### config.mk
export PLATFORM = ihp-sg13g2
export DESIGN_NAME = clock_time_core
export DESIGN_NICKNAME = d
export VERILOG_FILES = /design/src/rtl/clock_time_core.sv
export SDC_FILE = /design/constraint.sdc
export NUM_CORES = 1
export LEC_CHECK = 0
export ABC_AREA = 0
export BUFFER_PORTS_ARGS = -buffer_cell sg13g2_buf_2
export CORE_MARGIN = 25
export CORE_UTILIZATION = 30
export DETAILED_ROUTE_END_ITERATION = 6
export GPL_TIMING_DRIVEN = 0
export PLACE_DENSITY = 0.47
export SLEW_MARGIN = 20
export SYNTH_ARGS = -nofsm -noshare
export SYNTH_HDL_FRONTEND = slang
export SYNTH_SLANG_ARGS = --single-unit
### constraint.sdc
create_clock -name clk -period 1.8 [get_ports clk]
set_clock_uncertainty 0.05 [all_clocks]
set_input_delay 0.36 -clock clk [delete_from_list [all_inputs] [get_ports clk]]
set_output_delay 0.36 -clock clk [all_outputs]
set_load 0.05 [all_outputs]
### src/rtl/clock_time_core.sv
// Timekeeping core: divides clk to a 1 Hz tick and keeps 24-hour HH:MM:SS as BCD digits.
// A SET mode freezes time and lets the user step the hour, minute or second field.
module clock_time_core #(
  parameter int CLK_FREQ = 50_000_000
) (
  input  logic       clk,
  input  logic       rst,
  input  logic       run_en,
  input  logic       set_mode,
  input  logic [1:0] sel_field,
  input  logic       inc_btn,
  output logic [3:0] hr_tens,
  output logic [3:0] hr_ones,
  output logic [3:0] min_tens,
  output logic [3:0] min_ones,
  output logic [3:0] sec_tens,
  output logic [3:0] sec_ones,
  output logic       sec_tick,
  output logic       day_wrap
);
  localparam int CW = $clog2(CLK_FREQ);
  localparam logic [CW-1:0] TERM = CW'(CLK_FREQ - 1);

  typedef enum logic {RUN = 1'b0, SET = 1'b1} state_t;

  state_t        state_q, state_d;
  logic [CW-1:0] cnt_q, cnt_d;
  logic          inc_q;
  logic [3:0]    hr_tens_q, hr_ones_q, min_tens_q, min_ones_q, sec_tens_q, sec_ones_q;
  logic [3:0]    hr_tens_d, hr_ones_d, min_tens_d, min_ones_d, sec_tens_d, sec_ones_d;
  logic          sec_tick_q, sec_tick_d, day_wrap_q, day_wrap_d;
  logic          in_set, tick, inc_edge;
  logic          sec_last, min_last, hr_last;

  // One BCD field step: wraps to 00 after {t_max,o_max}, otherwise ones roll into tens.
  function automatic logic [7:0] inc_bcd(input logic [3:0] t, input logic [3:0] o,
                                         input logic [3:0] t_max, input logic [3:0] o_max);
    if (t == t_max && o == o_max) return 8'h00;
    else if (o == 4'd9)           return {t + 4'd1, 4'd0};
    else                          return {t, o + 4'd1};
  endfunction

  // State register
  always_ff @(posedge clk or posedge rst) begin
    if (rst) state_q <= RUN;
    else     state_q <= state_d;
  end

  // Next-state logic: set_mode is a plain level selecting the state
  always_comb begin
    state_d = state_q;
    case (state_q)
      RUN: if (set_mode)  state_d = SET;
      SET: if (!set_mode) state_d = RUN;
      default: state_d = RUN;
    endcase
  end

  // State outputs; a terminal count coinciding with entry to SET is dropped
  always_comb begin
    in_set   = (state_q == SET);
    tick     = !in_set && !set_mode && run_en && (cnt_q == TERM);
    inc_edge = in_set && inc_btn && !inc_q;
  end

  assign sec_last = (sec_tens_q == 4'd5) && (sec_ones_q == 4'd9);
  assign min_last = (min_tens_q == 4'd5) && (min_ones_q == 4'd9);
  assign hr_last  = (hr_tens_q  == 4'd2) && (hr_ones_q  == 4'd3);

  always_comb begin
    cnt_d      = cnt_q;
    hr_tens_d  = hr_tens_q;
    hr_ones_d  = hr_ones_q;
    min_tens_d = min_tens_q;
    min_ones_d = min_ones_q;
    sec_tens_d = sec_tens_q;
    sec_ones_d = sec_ones_q;
    sec_tick_d = 1'b0;
    day_wrap_d = 1'b0;

    if (in_set)      cnt_d = '0;
    else if (run_en) cnt_d = (cnt_q == TERM) ? '0 : cnt_q + 1'b1;

    if (tick) begin
      sec_tick_d = 1'b1;
      {sec_tens_d, sec_ones_d} = inc_bcd(sec_tens_q, sec_ones_q, 4'd5, 4'd9);
      if (sec_last)
        {min_tens_d, min_ones_d} = inc_bcd(min_tens_q, min_ones_q, 4'd5, 4'd9);
      if (sec_last && min_last)
        {hr_tens_d, hr_ones_d} = inc_bcd(hr_tens_q, hr_ones_q, 4'd2, 4'd3);
      day_wrap_d = sec_last && min_last && hr_last;
    end else if (inc_edge) begin
      // Field steps wrap inside the field only; no carry into the next one
      case (sel_field)
        2'd0: {sec_tens_d, sec_ones_d} = inc_bcd(sec_tens_q, sec_ones_q, 4'd5, 4'd9);
        2'd1: {min_tens_d, min_ones_d} = inc_bcd(min_tens_q, min_ones_q, 4'd5, 4'd9);
        2'd2: {hr_tens_d, hr_ones_d}   = inc_bcd(hr_tens_q, hr_ones_q, 4'd2, 4'd3);
        default: ;
      endcase
    end
  end

  always_ff @(posedge clk or posedge rst) begin
    if (rst) begin
      cnt_q      <= '0;
      inc_q      <= 1'b0;
      hr_tens_q  <= '0;
      hr_ones_q  <= '0;
      min_tens_q <= '0;
      min_ones_q <= '0;
      sec_tens_q <= '0;
      sec_ones_q <= '0;
      sec_tick_q <= 1'b0;
      day_wrap_q <= 1'b0;
    end else begin
      cnt_q      <= cnt_d;
      inc_q      <= inc_btn;
      hr_tens_q  <= hr_tens_d;
      hr_ones_q  <= hr_ones_d;
      min_tens_q <= min_tens_d;
      min_ones_q <= min_ones_d;
      sec_tens_q <= sec_tens_d;
      sec_ones_q <= sec_ones_d;
      sec_tick_q <= sec_tick_d;
      day_wrap_q <= day_wrap_d;
    end
  end

  assign hr_tens  = hr_tens_q;
  assign hr_ones  = hr_ones_q;
  assign min_tens = min_tens_q;
  assign min_ones = min_ones_q;
  assign sec_tens = sec_tens_q;
  assign sec_ones = sec_ones_q;
  assign sec_tick = sec_tick_q;
  assign day_wrap = day_wrap_q;
endmodule

Word-level counts from Yosys, hierarchy flattened

Cells that the tools add are included.

Input bits: 7
Output and inout bits: 26
Register bits after elaboration: 54
Word-level logic and storage cells: 86

Reductions and logical operators: 22
Multiplexer cells: 34
Eq/ne operators: 12
Add/sub/neg operators: 7

Operators by type and width:

| cell                    | count |
|---|---|
| $mux W4                 | 22 |
| $mux W26                | 3 |
| $mux W8                 | 6 |
| $add A26 B1 Y26 const B | 1 |
| $eq A26 B26 Y1 const B  | 1 |
| $add A4 B1 Y4 const B   | 6 |
| $eq A4 B4 Y1 const B    | 3 |
| $logic_and A1 B1 Y1     | 10 |
| $reduce_bool A2 Y1      | 5 |
| $eq A4 B2 Y1 const B    | 2 |
| $eq A4 B3 Y1 const B    | 2 |
| $reduce_and A3 Y1       | 2 |
| $ne A2 B1 Y1 const B    | 2 |
| $logic_not A1 Y1        | 3 |
| $mux W1                 | 3 |
| $eq A2 B1 Y1 const B    | 1 |
| $eq A2 B2 Y1 const B    | 1 |
| $logic_not A2 Y1        | 1 |
| $reduce_and A2 Y1       | 1 |

Logic depth before layout (Yosys ltp)

Gate-level depths: netlist of the first run.

Word-level depth: 6
Depth in mapped cells: 8
Mapped depth without buffers: 6

Worst setup path after synthesis of the first run

No wires, ideal clock.

Kind: register -> register
Start point: register min_ones_q[0] (netlist: min_ones[0])
End point: register hr_tens_q[3] (netlist: hr_tens[3])
Library setup time: 0.130 ns
Path buffers: 1
Clock period less this slack: 1.540 ns
Path slack: 0.260 ns
Cell stages (with the launch flop): 8
Arrival time: 1.360 ns
Required time: 1.620 ns
Cell sequence: dfrbpq_1 > inv_1 > nor4_1 > and4_1 > a21o_2 > buf_8 > nand4_1 > xnor2_1

Cells in the longest elaborated chain, start to end: 5

RTL lines:

| element                            | line | text |
|---|---|---|
| start, declared                    | 29   | `logic [3:0] hr_tens_q, hr_ones_q, min_tens_q, min_ones_q, sec_tens_q, sec_ones_q;` |
| start signal, assigned             | 121  | `min_ones_q <= min_ones_d;` |
| $eq A4 B4 Y1                       | 67   | `assign min_last = (min_tens_q == 4'd5) && (min_ones_q == 4'd9);` |
| $logic_and A1 B1 Y1                | 67   |  |
| $logic_and A1 B1 Y1                | 89   | `if (sec_last && min_last)` |
| $ne A2 B1 Y1 (no source line)      | --   |  |
| $reduce_and A3 Y1 (no source line) | --   |  |
| end signal, assigned               | 118  | `hr_tens_q <= hr_tens_d;` |
| end, declared                      | 29   |  |

No other way between the ends.
A chain may end at the register's enable or synchronous reset.

Worst setup path in the final report of the first run

Start point: register sec_ones_q[0] (netlist: sec_ones[0])
End point: register hr_tens_q[2] (netlist: hr_tens[2])

Cells in the longest elaborated chain, start to end: 5

RTL lines:

| element                            | line | text |
|---|---|---|
| start, declared                    | 29   |  |
| start signal, assigned             | 123  | `sec_ones_q <= sec_ones_d;` |
| $eq A4 B4 Y1                       | 66   | `assign sec_last = (sec_tens_q == 4'd5) && (sec_ones_q == 4'd9);` |
| $logic_and A1 B1 Y1                | 66   |  |
| $logic_and A1 B1 Y1                | 89   |  |
| $ne A2 B1 Y1 (no source line)      | --   |  |
| $reduce_and A3 Y1 (no source line) | --   |  |

No other way between the ends.

==> results.sh, run 1 <==
export IMPL_synth_comb_area_leader="simple AND/OR/NAND/NOR gates"
export IMPL_path_cells="nor2b_1, and4_1, and4_1, a21o_2, buf_8, buf_1, nand3_1, xnor2_1"
export IMPL_post_dp_cell_area_sq_um=5550
export IMPL_ys_ff_latch=54
export IMPL_hold_ws_ns=0.1710
export IMPL_seq_area_frac_synth_pct=51.28
export IMPL_avgRoutedWirePerCell_microns=25.42
export IMPL_crit_start="sec_ones[0]"
export IMPL_cts_reportedPaths_clkPinSlew_ns=0.05
export IMPL_cts_tree="done"
export IMPL_fin_cells=373
export IMPL_hold_path_class="input pin to flip-flop"
export IMPL_synthMuxAreaShare_pct=1.407
export IMPL_crit_family="simple AND/OR/NAND/NOR gates"
export IMPL_place_hpwl_microns=7231
export IMPL_clock_sinks=54
export IMPL_ctsHoldBuffers=0
export IMPL_drtPass1Iterations=4
export IMPL_synth_nets=315
export IMPL_worst_setup_path_type="flip-flop to flip-flop"
export IMPL_layout_drive_gt1_share_pct=13.40
export IMPL_root_buffer="buf_4"
export IMPL_power_density_nw_per_um2=527.2
export IMPL_fillers=1098
export IMPL_antenna_found_initial=0
export IMPL_pin_count=33
export IMPL_core_sq_um=16780
export IMPL_fin_area_sq_um=5763
export IMPL_drv_fanout=0
export IMPL_arrival_ns=1.69
export IMPL_maxCapViolCount=0
export IMPL_clock_fmax_mhz=616.9
export IMPL_rows=34
export IMPL_yosys_warnings=1
export IMPL_die_w_microns=181.1
export IMPL_grt_setup_unrepaired="yes"
export IMPL_viasPerCell=6.147
export IMPL_ys_types=28
export IMPL_grt_max_degree=9
export IMPL_cp_slowest_stage_delay_ns=0.27
export IMPL_wirelength_microns=9482
export IMPL_clk_latency_ns=0.23
export IMPL_synth_compound_area_share_pct=5.451
export IMPL_min_from="inc_btn"
export IMPL_synth_top_cell_by_area="dfrbpq_1"
export IMPL_finalCritPeriodShare_pct=90.05
export IMPL_p_leak_nw=707.8
export IMPL_crit_buf_inv=2
export IMPL_synth_top_area_share_pct=51.28
export IMPL_ant_nets=0
export IMPL_drtIter0Drc=64
export IMPL_vias=2293
export IMPL_cts_buffer_depth=2
export IMPL_routabilityCongestion=0.4700
export IMPL_cp_required_ns=1.87
export IMPL_antennaDiodeCount=0
export IMPL_ir_worst_vdd_mv=3.952
export IMPL_syn_inst=308
export IMPL_initial_utilization_pct=30.74
export IMPL_final_max_slew_viol_count=0
export IMPL_rrSetupSlack_ns=0.18
export IMPL_setup_viol=0
export IMPL_die_area_sq_um=32810
export IMPL_first_global_vias=2410
export IMPL_tap_cells=0
export IMPL_cp_start_kind="flip-flop"
export IMPL_gr_usage_all_layers_pct=3.990
export IMPL_syn_area_sq_um=5158
export IMPL_crit_path_end_kind="flip-flop"
export IMPL_ys_top_cells_by_area="dfrbpq_1 51%, xnor2_1 6.2%, nor2_1 5.5%, nand4_1 3.6%, nand2_1 3.2%"
export IMPL_layout_min_cycle_time_ns=1.621
export IMPL_gr_total_overflow=0
export IMPL_cts_max_level=3
export IMPL_drc=0
export IMPL_syn_area_per_cell_sq_um=16.75
export IMPL_synth_simple_area_share_pct=29.37
export IMPL_die_y_microns=181.1
export IMPL_r2r_start="sec_ones[0]"
export IMPL_cts_buffers_inserted=9
export IMPL_worst_slew_pin_slew_ns=0.5041
export IMPL_relSlewSlack_pct=79.89
export IMPL_dp_cells=354
export IMPL_finalNetCount=380
export IMPL_path_max_fanout=8
export IMPL_synth_xor_area_share_pct=9.005
export IMPL_grt_pass1_wl_microns=15200
export IMPL_portBuffers=32
export IMPL_crit_path_top_delay_cell="dfrbpq_1"
export IMPL_cp_common_cell="and4_1"
export IMPL_area_growth_pct=11.71
export IMPL_status="complete, no violations"
export IMPL_p_total_mw=3.038
export IMPL_report_final_hold_viol_count=0
what timing repair did:
item                                    CTS  global route
endpoints found under the setup margin    0             8
gates resized for setup                   0             1
setup buffers                             0             8
worst paths after layout:
kind | cells past startpoint | end
worst max-delay path | 8 | hr_tens[2]
worst min-delay path | 1 | inc_q
worst max register to register | 8 | hr_tens[2]
worst min register to register | 1 | hr_tens[3]
max in group asynchronous | 5 | min_tens[2]
min in group asynchronous | 3 | cnt_q[7]
cell usage in the layout (no fill, tap or decap), types with 2 or more instances in the layout:
cell / count
a21o_1: 5
a21oi_1: 11
a22oi_1: 2
and2_1: 9
and3_1: 5
and4_1: 6
buf_1: 25
buf_2: 35
buf_4: 9
dfrbpq_1: 54
inv_1: 22
mux2_1: 4
nand2_1: 23
nand2b_1: 7
nand3_1: 14
nand3b_1: 4
nand4_1: 17
nor2_1: 39
nor2b_1: 13
nor3_1: 16
nor4_1: 4
nor4_2: 4
o21ai_1: 9
xnor2_1: 22
xor2_1: 10
registers in the layout, summed over array words and instances, names as in the netlist, 4 cells and up:
name      flops
cnt_q        26
min_tens      4
hr_ones       4
sec_ones      4
sec_tens      4
min_ones      4
hr_tens       4
Yosys cell counts, drive strengths merged:
library cell  count
and2              9
nand3            14
a22oi             2
dfrbpq           54
nor3             16
nor4              8
xnor2            22
nor2b            13
or2               1
nand4            17
a21oi            11
or4               1
nand2b            7
nand2            23
and3              5
and4              6
inv              20
nand3b            4
o21ai             9
mux2              4
xor2             10
buf               7
a21o              6
nor2             39
per-stage QoR:
step                utilization, %  TNS [ns]  setup WS [ns]
floorplan                        -         0         0.2364
global placement             32.47    -15.35        -0.3056
detailed placement           33.08   -0.3140       -0.08953
CTS                          33.92         0        0.03521
global route                 34.34         0       0.009109
finish                       34.34         0         0.1791
cells by family (layout without fill, tap and decap cells):
logic type,count (synthesis),in the layout
AO/OA/AOI/OAI,28,28
XOR/XNOR,32,32
buffers and inverters,27,92
flip-flops,54,54
multiplexers,4,4
AND/OR/NAND/NOR,163,163
layout make-up:
class | count | area, sq um | share of cell area (%)
Inverter | 20 | 108.9 | 1.889
Clock inverter | 2 | 10.89 | 0.1889
Buffer | 7 | 70.76 | 1.228
Timing Repair Buffer | 54 | 451.8 | 7.840
Multi-Input combinational cell | 227 | 2344 | 40.68
Clock buffer | 9 | 130.6 | 2.267
Sequential cell | 54 | 2645 | 45.91
per-layer routing:
metal,up-vias,global-route usage (%),wire (microns)
Metal5,-,0,0
Metal2,1056,9.691,5006
Metal1,1225,-,-
Metal3,12,6.594,4418
Metal4,0,0,56
report_power, final:
| part | switching, mW | total, mW | internal [mW] |
|---|---|---|---|
| combinational | 0.438 | 0.642 | 0.204 |
| sequential | 0.132 | 1.95 | 1.81 |
| clock | 0.261 | 0.450 | 0.188 |
Power figures use the tool's default switching activity.
==> inputs of run 2 (changes only) <==
--- a/config.mk
+++ b/config.mk
@@ -6,12 +6,12 @@
 export NUM_CORES = 1
 export LEC_CHECK = 0
 export ABC_AREA = 0
-export BUFFER_PORTS_ARGS = -buffer_cell sg13g2_buf_2
 export CORE_MARGIN = 25
 export CORE_UTILIZATION = 30
 export DETAILED_ROUTE_END_ITERATION = 6
+export DONT_BUFFER_PORTS = 1
 export GPL_TIMING_DRIVEN = 0
-export PLACE_DENSITY = 0.47
+export PLACE_DENSITY = 0.45
 export SLEW_MARGIN = 20
 export SYNTH_ARGS = -nofsm -noshare
 export SYNTH_HDL_FRONTEND = slang
==> run 2 against run 1 <==
Compared with the run above:
- global-route usage up 0.074 points
- combinational power fell by 55%
- final cell count shrank 9.4%
- via count decreased by 6.1%
- critical path depth is 2 higher
- design area is 5.0% lower
- sequential share of layout area rose by 2.7 points
- count of clock-buffer cells in the layout is the same
- routed wire length rose by 2.3%
- core utilization decreased by 1.7 points
- first-iteration DRC count shrank 16%
- total power shrank 2.5%
- critical path type unchanged
==> results.sh, run 2 (synthesized netlist as in run 1, its figures left out) <==
export IMPL_cp_required_ns=1.87
export IMPL_setup_viol=0
export IMPL_antennaDiodeCount=0
export IMPL_tns_ns=0
export IMPL_relSlewSlack_pct=77.95
export IMPL_drv_fanout=0
export IMPL_clock_sinks=54
export IMPL_wirelength_microns=9700
export IMPL_avgRoutedWirePerCell_microns=28.70
export IMPL_initial_utilization_pct=30.74
export IMPL_drtPass1Iterations=5
export IMPL_clock_fmax_mhz=600.1
export IMPL_ir_worst_vdd_mv=7.394
export IMPL_layout_min_cycle_time_ns=1.666
export IMPL_antenna_found_initial=0
export IMPL_die_w_microns=181.1
export IMPL_gr_total_overflow=0
export IMPL_finalCritPeriodShare_pct=92.57
export IMPL_top_register="cnt_q"
export IMPL_status="complete, no violations"
export IMPL_place_hpwl_microns=7251
export IMPL_drtIter0Drc=54
export IMPL_cp_start_kind="flip-flop"
export IMPL_worst_setup_path_type="flip-flop to flip-flop"
export IMPL_report_final_hold_viol_count=0
export IMPL_gr_usage_all_layers_pct=4.064
export IMPL_grtUsagemetal3_pct=6.573
export IMPL_die_y_microns=181.1
export IMPL_top_usage_layer="Metal2"
export IMPL_cts_max_level=3
export IMPL_final_cell_mix="45 x dfrbpq_1, 39 x nor2_1, 23 x nand2_1"
export IMPL_core_sq_um=16780
export IMPL_metal2_usage_pct=10.05
export IMPL_worst_slew_pin_slew_ns=0.5528
export IMPL_largest_reg_flops=26
export IMPL_portBuffers=0
export IMPL_rows=34
export IMPL_die_area_sq_um=32810
export IMPL_area_growth_pct=6.155
export IMPL_pin_count=33
export IMPL_first_global_vias=2252
export IMPL_cts_buffer_depth=2
export IMPL_cts_buffers_inserted=9
export IMPL_final_util_pct=32.63
export IMPL_grt_pass1_wl_microns=15140
export IMPL_routabilityCongestion=0.4592
export IMPL_cts_tree="done"
export IMPL_crit_path_end_kind="flip-flop"
export IMPL_final_max_slew_viol_count=0
export IMPL_ant_nets=0
export IMPL_layout_commonest_cell="dfrbpq_1"
export IMPL_ctsHoldBuffers=0
export IMPL_p_leak_nw=716.2
export IMPL_path_max_fanout=8
export IMPL_root_buffer="buf_4"
export IMPL_fin_cells=338
export IMPL_grt_setup_unrepaired="no"
export IMPL_hold_path_class="input pin to flip-flop"
export IMPL_maxCapViolCount=0
export IMPL_finalNetCount=345
export IMPL_gr_usage_metal4_pct=0
export IMPL_viasPerCell=6.367
export IMPL_arrival_ns=1.73
export IMPL_cts_reportedPaths_clkPinSlew_ns=0.05
export IMPL_clk_latency_ns=0.24
export IMPL_drc=0
export IMPL_tap_cells=0
export IMPL_grt_max_degree=9
export IMPL_layout_drive_gt1_share_pct=8.876
export IMPL_dp_cells=322
export IMPL_vias=2152
export IMPL_power_density_nw_per_um2=540.9
## run 2: stage by stage
step | area, sq um | power (mW) | hold slack (ns) | worst slack, ns
final | 5476 | 2.962 | 0.09649 | 0.1337
after global routing | 5476 | 3.100 | 0.05201 | 0.03544
after CTS | 5432 | 2.998 | 0.07707 | 0.01813
after detailed placement | 5260 | 2.522 | 0.2507 | -0.1315
after global placement | 5158 | 2.516 | 0.2398 | -0.2541
after floorplan | 5158 | 2.405 | 0.2247 | 0.2364
## run 2: timing repair
action                     CTS  global route
resized for setup            7             6
setup endpoints to repair    5             6
pin swaps                    0             3
setup buffers                1             4
## run 2: final cells by class
class	instances	area [sq um]
buffer	7	70.76
timing repair buffer	19	141.5
inverter	20	108.9
sequential	54	2662
clock inverter	2	10.89
fill	1125	11300
clock buffer	9	130.6
multi-input combinational	227	2351
## run 2: critical path, stage by stage (launching register included)
cell and delay [ns]:
dfrbpq_1 0.23, and2_1 0.10, buf_2 0.10, nand4_1 0.15, nor4_2 0.16, buf_2 0.13, a21o_2 0.13, buf_8 0.08
buf_2 0.11, nand4_1 0.16, xnor2_1 0.13
## run 2: power breakdown
part           switching (mW)  internal, mW  total (mW)
clock network           0.263         0.188       0.451
registers               0.392          1.83        2.22
logic                   0.155         0.133       0.289
total                   0.810          2.15        2.96
## run 2: layer usage
metal / share of wire [%] / wire length, microns
Metal5: 0.021 / 2
Metal2: 54 / 5259
Metal3: 45 / 4345
Metal4: 0.96 / 93
## run 2: worst paths after layout
check | from | endpoint | slack (ns) | depth (start not counted)
setup / recovery | cnt_q[13] | hr_tens[3] | 0.13 | 10
hold / removal | inc_btn | inc_q | 0.1 | 0
setup reg to reg | cnt_q[13] | hr_tens[3] | 0.13 | 10
hold reg to reg | cnt_q[19] | cnt_q[19] | 0.27 | 2
max in group asynchronous | rst | sec_ones[2] | 0.70 | 4
min in group asynchronous | rst | hr_tens[3] | 0.43 | 2
==> inputs of run 3 (changes only) <==
--- a/config.mk
+++ b/config.mk
@@ -11,7 +11,7 @@
 export DETAILED_ROUTE_END_ITERATION = 6
 export DONT_BUFFER_PORTS = 1
 export GPL_TIMING_DRIVEN = 0
-export PLACE_DENSITY = 0.45
+export PLACE_DENSITY = 0.46
 export SLEW_MARGIN = 20
 export SYNTH_ARGS = -nofsm -noshare
 export SYNTH_HDL_FRONTEND = slang
==> constraint.sdc (replaced) <==
create_clock -name clk -period 1.5 [get_ports clk]
set_clock_uncertainty 0.05 [all_clocks]
set_input_delay 0.3 -clock clk [delete_from_list [all_inputs] [get_ports clk]]
set_output_delay 0.3 -clock clk [all_outputs]
set_load 0.05 [all_outputs]
==> run 3 against run 2 <==
Compared with the run above:
- global-route usage barely moved
- register-to-register slack lost 0.05 ns
- routed wire length rose by 0.57%
- final cell count rose by 8.0%
- sequential cell count is the same
==> results.sh, run 3 (synthesized netlist as in run 1, its figures left out) <==
export IMPL_ir_worst_vdd_mv=4.916
export IMPL_crit_start="sec_ones[0]"
export IMPL_wirelength_microns=9755
export IMPL_viasPerCell=6.175
export IMPL_worst_slew_pin_slew_ns=0.3378
export IMPL_avgRoutedWirePerCell_microns=26.73
export IMPL_layout_drive_gt1_share_pct=16.99
export IMPL_antenna_found_initial=0
export IMPL_core_sq_um=16780
export IMPL_cts_tree="done"
export IMPL_die_area_sq_um=32810
export IMPL_drv_fanout=0
export IMPL_final_max_slew_viol_count=0
export IMPL_finalNetCount=372
export IMPL_ctsHoldBuffers=0
export IMPL_wl_metal3_microns=4551
export IMPL_relSlewSlack_pct=86.53
export IMPL_path_max_fanout=8
export IMPL_drtIter0Drc=79
export IMPL_die_w_microns=181.1
export IMPL_vias=2254
export IMPL_fin_area_sq_um=5768
export IMPL_fillers=1088
export IMPL_cp_start_kind="flip-flop"
export IMPL_final_cell_mix="43 x buf_1, 39 x nor2_1, 27 x dfrbpq_1, 27 x dfrbpq_2"
export IMPL_hold_end="in_set"
export IMPL_grt_max_degree=9
export IMPL_worst_setup_path_type="flip-flop to flip-flop"
export IMPL_finalCritPeriodShare_pct=94.58
export IMPL_grt_setup_unrepaired="yes"
export IMPL_antennaDiodeCount=0
export IMPL_ant_nets=0
export IMPL_routabilityCongestion=0.4659
export IMPL_r2r_end="hr_tens[2]"
export IMPL_largest_reg_flops=26
export IMPL_routed_wl_metal4_microns=48
export IMPL_hold_ws_ns=0.03888
export IMPL_cts_buffer_depth=2
export IMPL_arrival_ns=1.48
export IMPL_cts_max_level=3
export IMPL_tap_cells=0
export IMPL_layout_commonest_cell="buf_1"
export IMPL_reg2reg_depth=7
export IMPL_maxCapViolCount=0
export IMPL_wl_metal2_microns=5154
export IMPL_pin_count=33
export IMPL_r2r_start="sec_ones[0]"
export IMPL_gr_total_overflow=0
export IMPL_p_leak_nw=708.6
export IMPL_clock_fmax_mhz=704.9
export IMPL_power_density_nw_per_um2=627.3
export IMPL_gr_usage_all_layers_pct=4.084
export IMPL_clock_sinks=54
export IMPL_hold_depth=0
export IMPL_rows=34
export IMPL_cp_required_ns=1.56
export IMPL_drc=0
export IMPL_crit_path_end_kind="flip-flop"
export IMPL_cts_buffers_inserted=9
export IMPL_layout_min_cycle_time_ns=1.419
export IMPL_setup_viol=0
export IMPL_regArea_sq_um=2694
export IMPL_min_from="set_mode"
export IMPL_first_global_vias=2313
export IMPL_grt_pass1_wl_microns=15240
export IMPL_multi_input_area_sq_um=2384
export IMPL_initial_utilization_pct=30.74
export IMPL_portBuffers=0
export IMPL_post_dp_cell_area_sq_um=5273
export IMPL_status="complete, no violations"
export IMPL_drtPass1Iterations=4
export IMPL_top_register="cnt_q"
export IMPL_root_buffer="buf_4"
export IMPL_place_hpwl_microns=7126
export IMPL_cts_reportedPaths_clkPinSlew_ns=0.05
export IMPL_die_y_microns=181.1
export IMPL_area_growth_pct=11.82
export IMPL_clk_latency_ns=0.24
export IMPL_hold_path_class="input pin to flip-flop"
export IMPL_report_final_hold_viol_count=0
export IMPL_rrSetupSlack_ns=0.08
run 3: cell types whose count changed in the layout (fill, tap and decap cells not counted), sizes merged:
cell  before  now
buf       35   62
run 3: report_power, final:
part	switching, mW	internal, mW
clock network	0.315	0.226
registers	0.471	2.20
logic	0.210	0.191
total	0.996	2.62
run 3: how the worst max path moves through the flow:
stage	slack, ns	depth (start not counted)	end
2_1_floorplan	-0.002	7	hr_tens[3]
3_3_place_gp	-0.21	7	sec_tens[3]
3_5_place_dp	-0.36	8	hr_tens[2]
4_1_cts	0.006	7	sec_tens[3]
5_1_grt	-0.01	6	cnt_q[25]
6_report	0.08	7	hr_tens[2]
run 3: cell type report:
cell class              instances  area share [%]
flip-flops and latches         54           46.71
repair buffers                 48           6.669
clock inverters                 2          0.1887
plain buffers                   5          0.9122
multi-input cells             227           41.33
clock buffers                   9           2.265
inverters                      20           1.919
run 3: critical path, cell delays in order, from the launching register on:
cell and delay [ns]:
dfrbpq_2 0.30, nor2b_2 0.17, and4_2 0.19, and4_1 0.15, a21o_2 0.14, buf_8 0.09
nand3_1 0.09, xnor2_1 0.11
run 3: what timing repair did:
item | 4_1_cts | 5_1_grt
pin swaps | 9 | 17
resized for setup | 22 | 26
setup buffers | 12 | 22
setup endpoints to repair | 25 | 28
run 3: through the flow:
step                      power, mW  worst slack, ns  setup TNS [ns]  util (%)  cells
after floorplan               2.893        -0.002073       -0.002073         -    308
after global routing          3.769         -0.01134        -0.01904     34.38    365
after CTS                     3.623         0.005918               0     33.19    345
after global placement        3.020          -0.2067          -2.508     30.82    308
final                         3.618          0.08131               0     34.38    365
after detailed placement      3.035          -0.3617          -3.600     31.42    322
run 3: metal layers:
layer   share of wire, %  GRT usage, %  vias up
Metal3                47         6.906        5
Metal1                 -             -     1207
Metal4              0.49             0        0
Metal5                 0             0        -
Metal2                53         9.718     1042
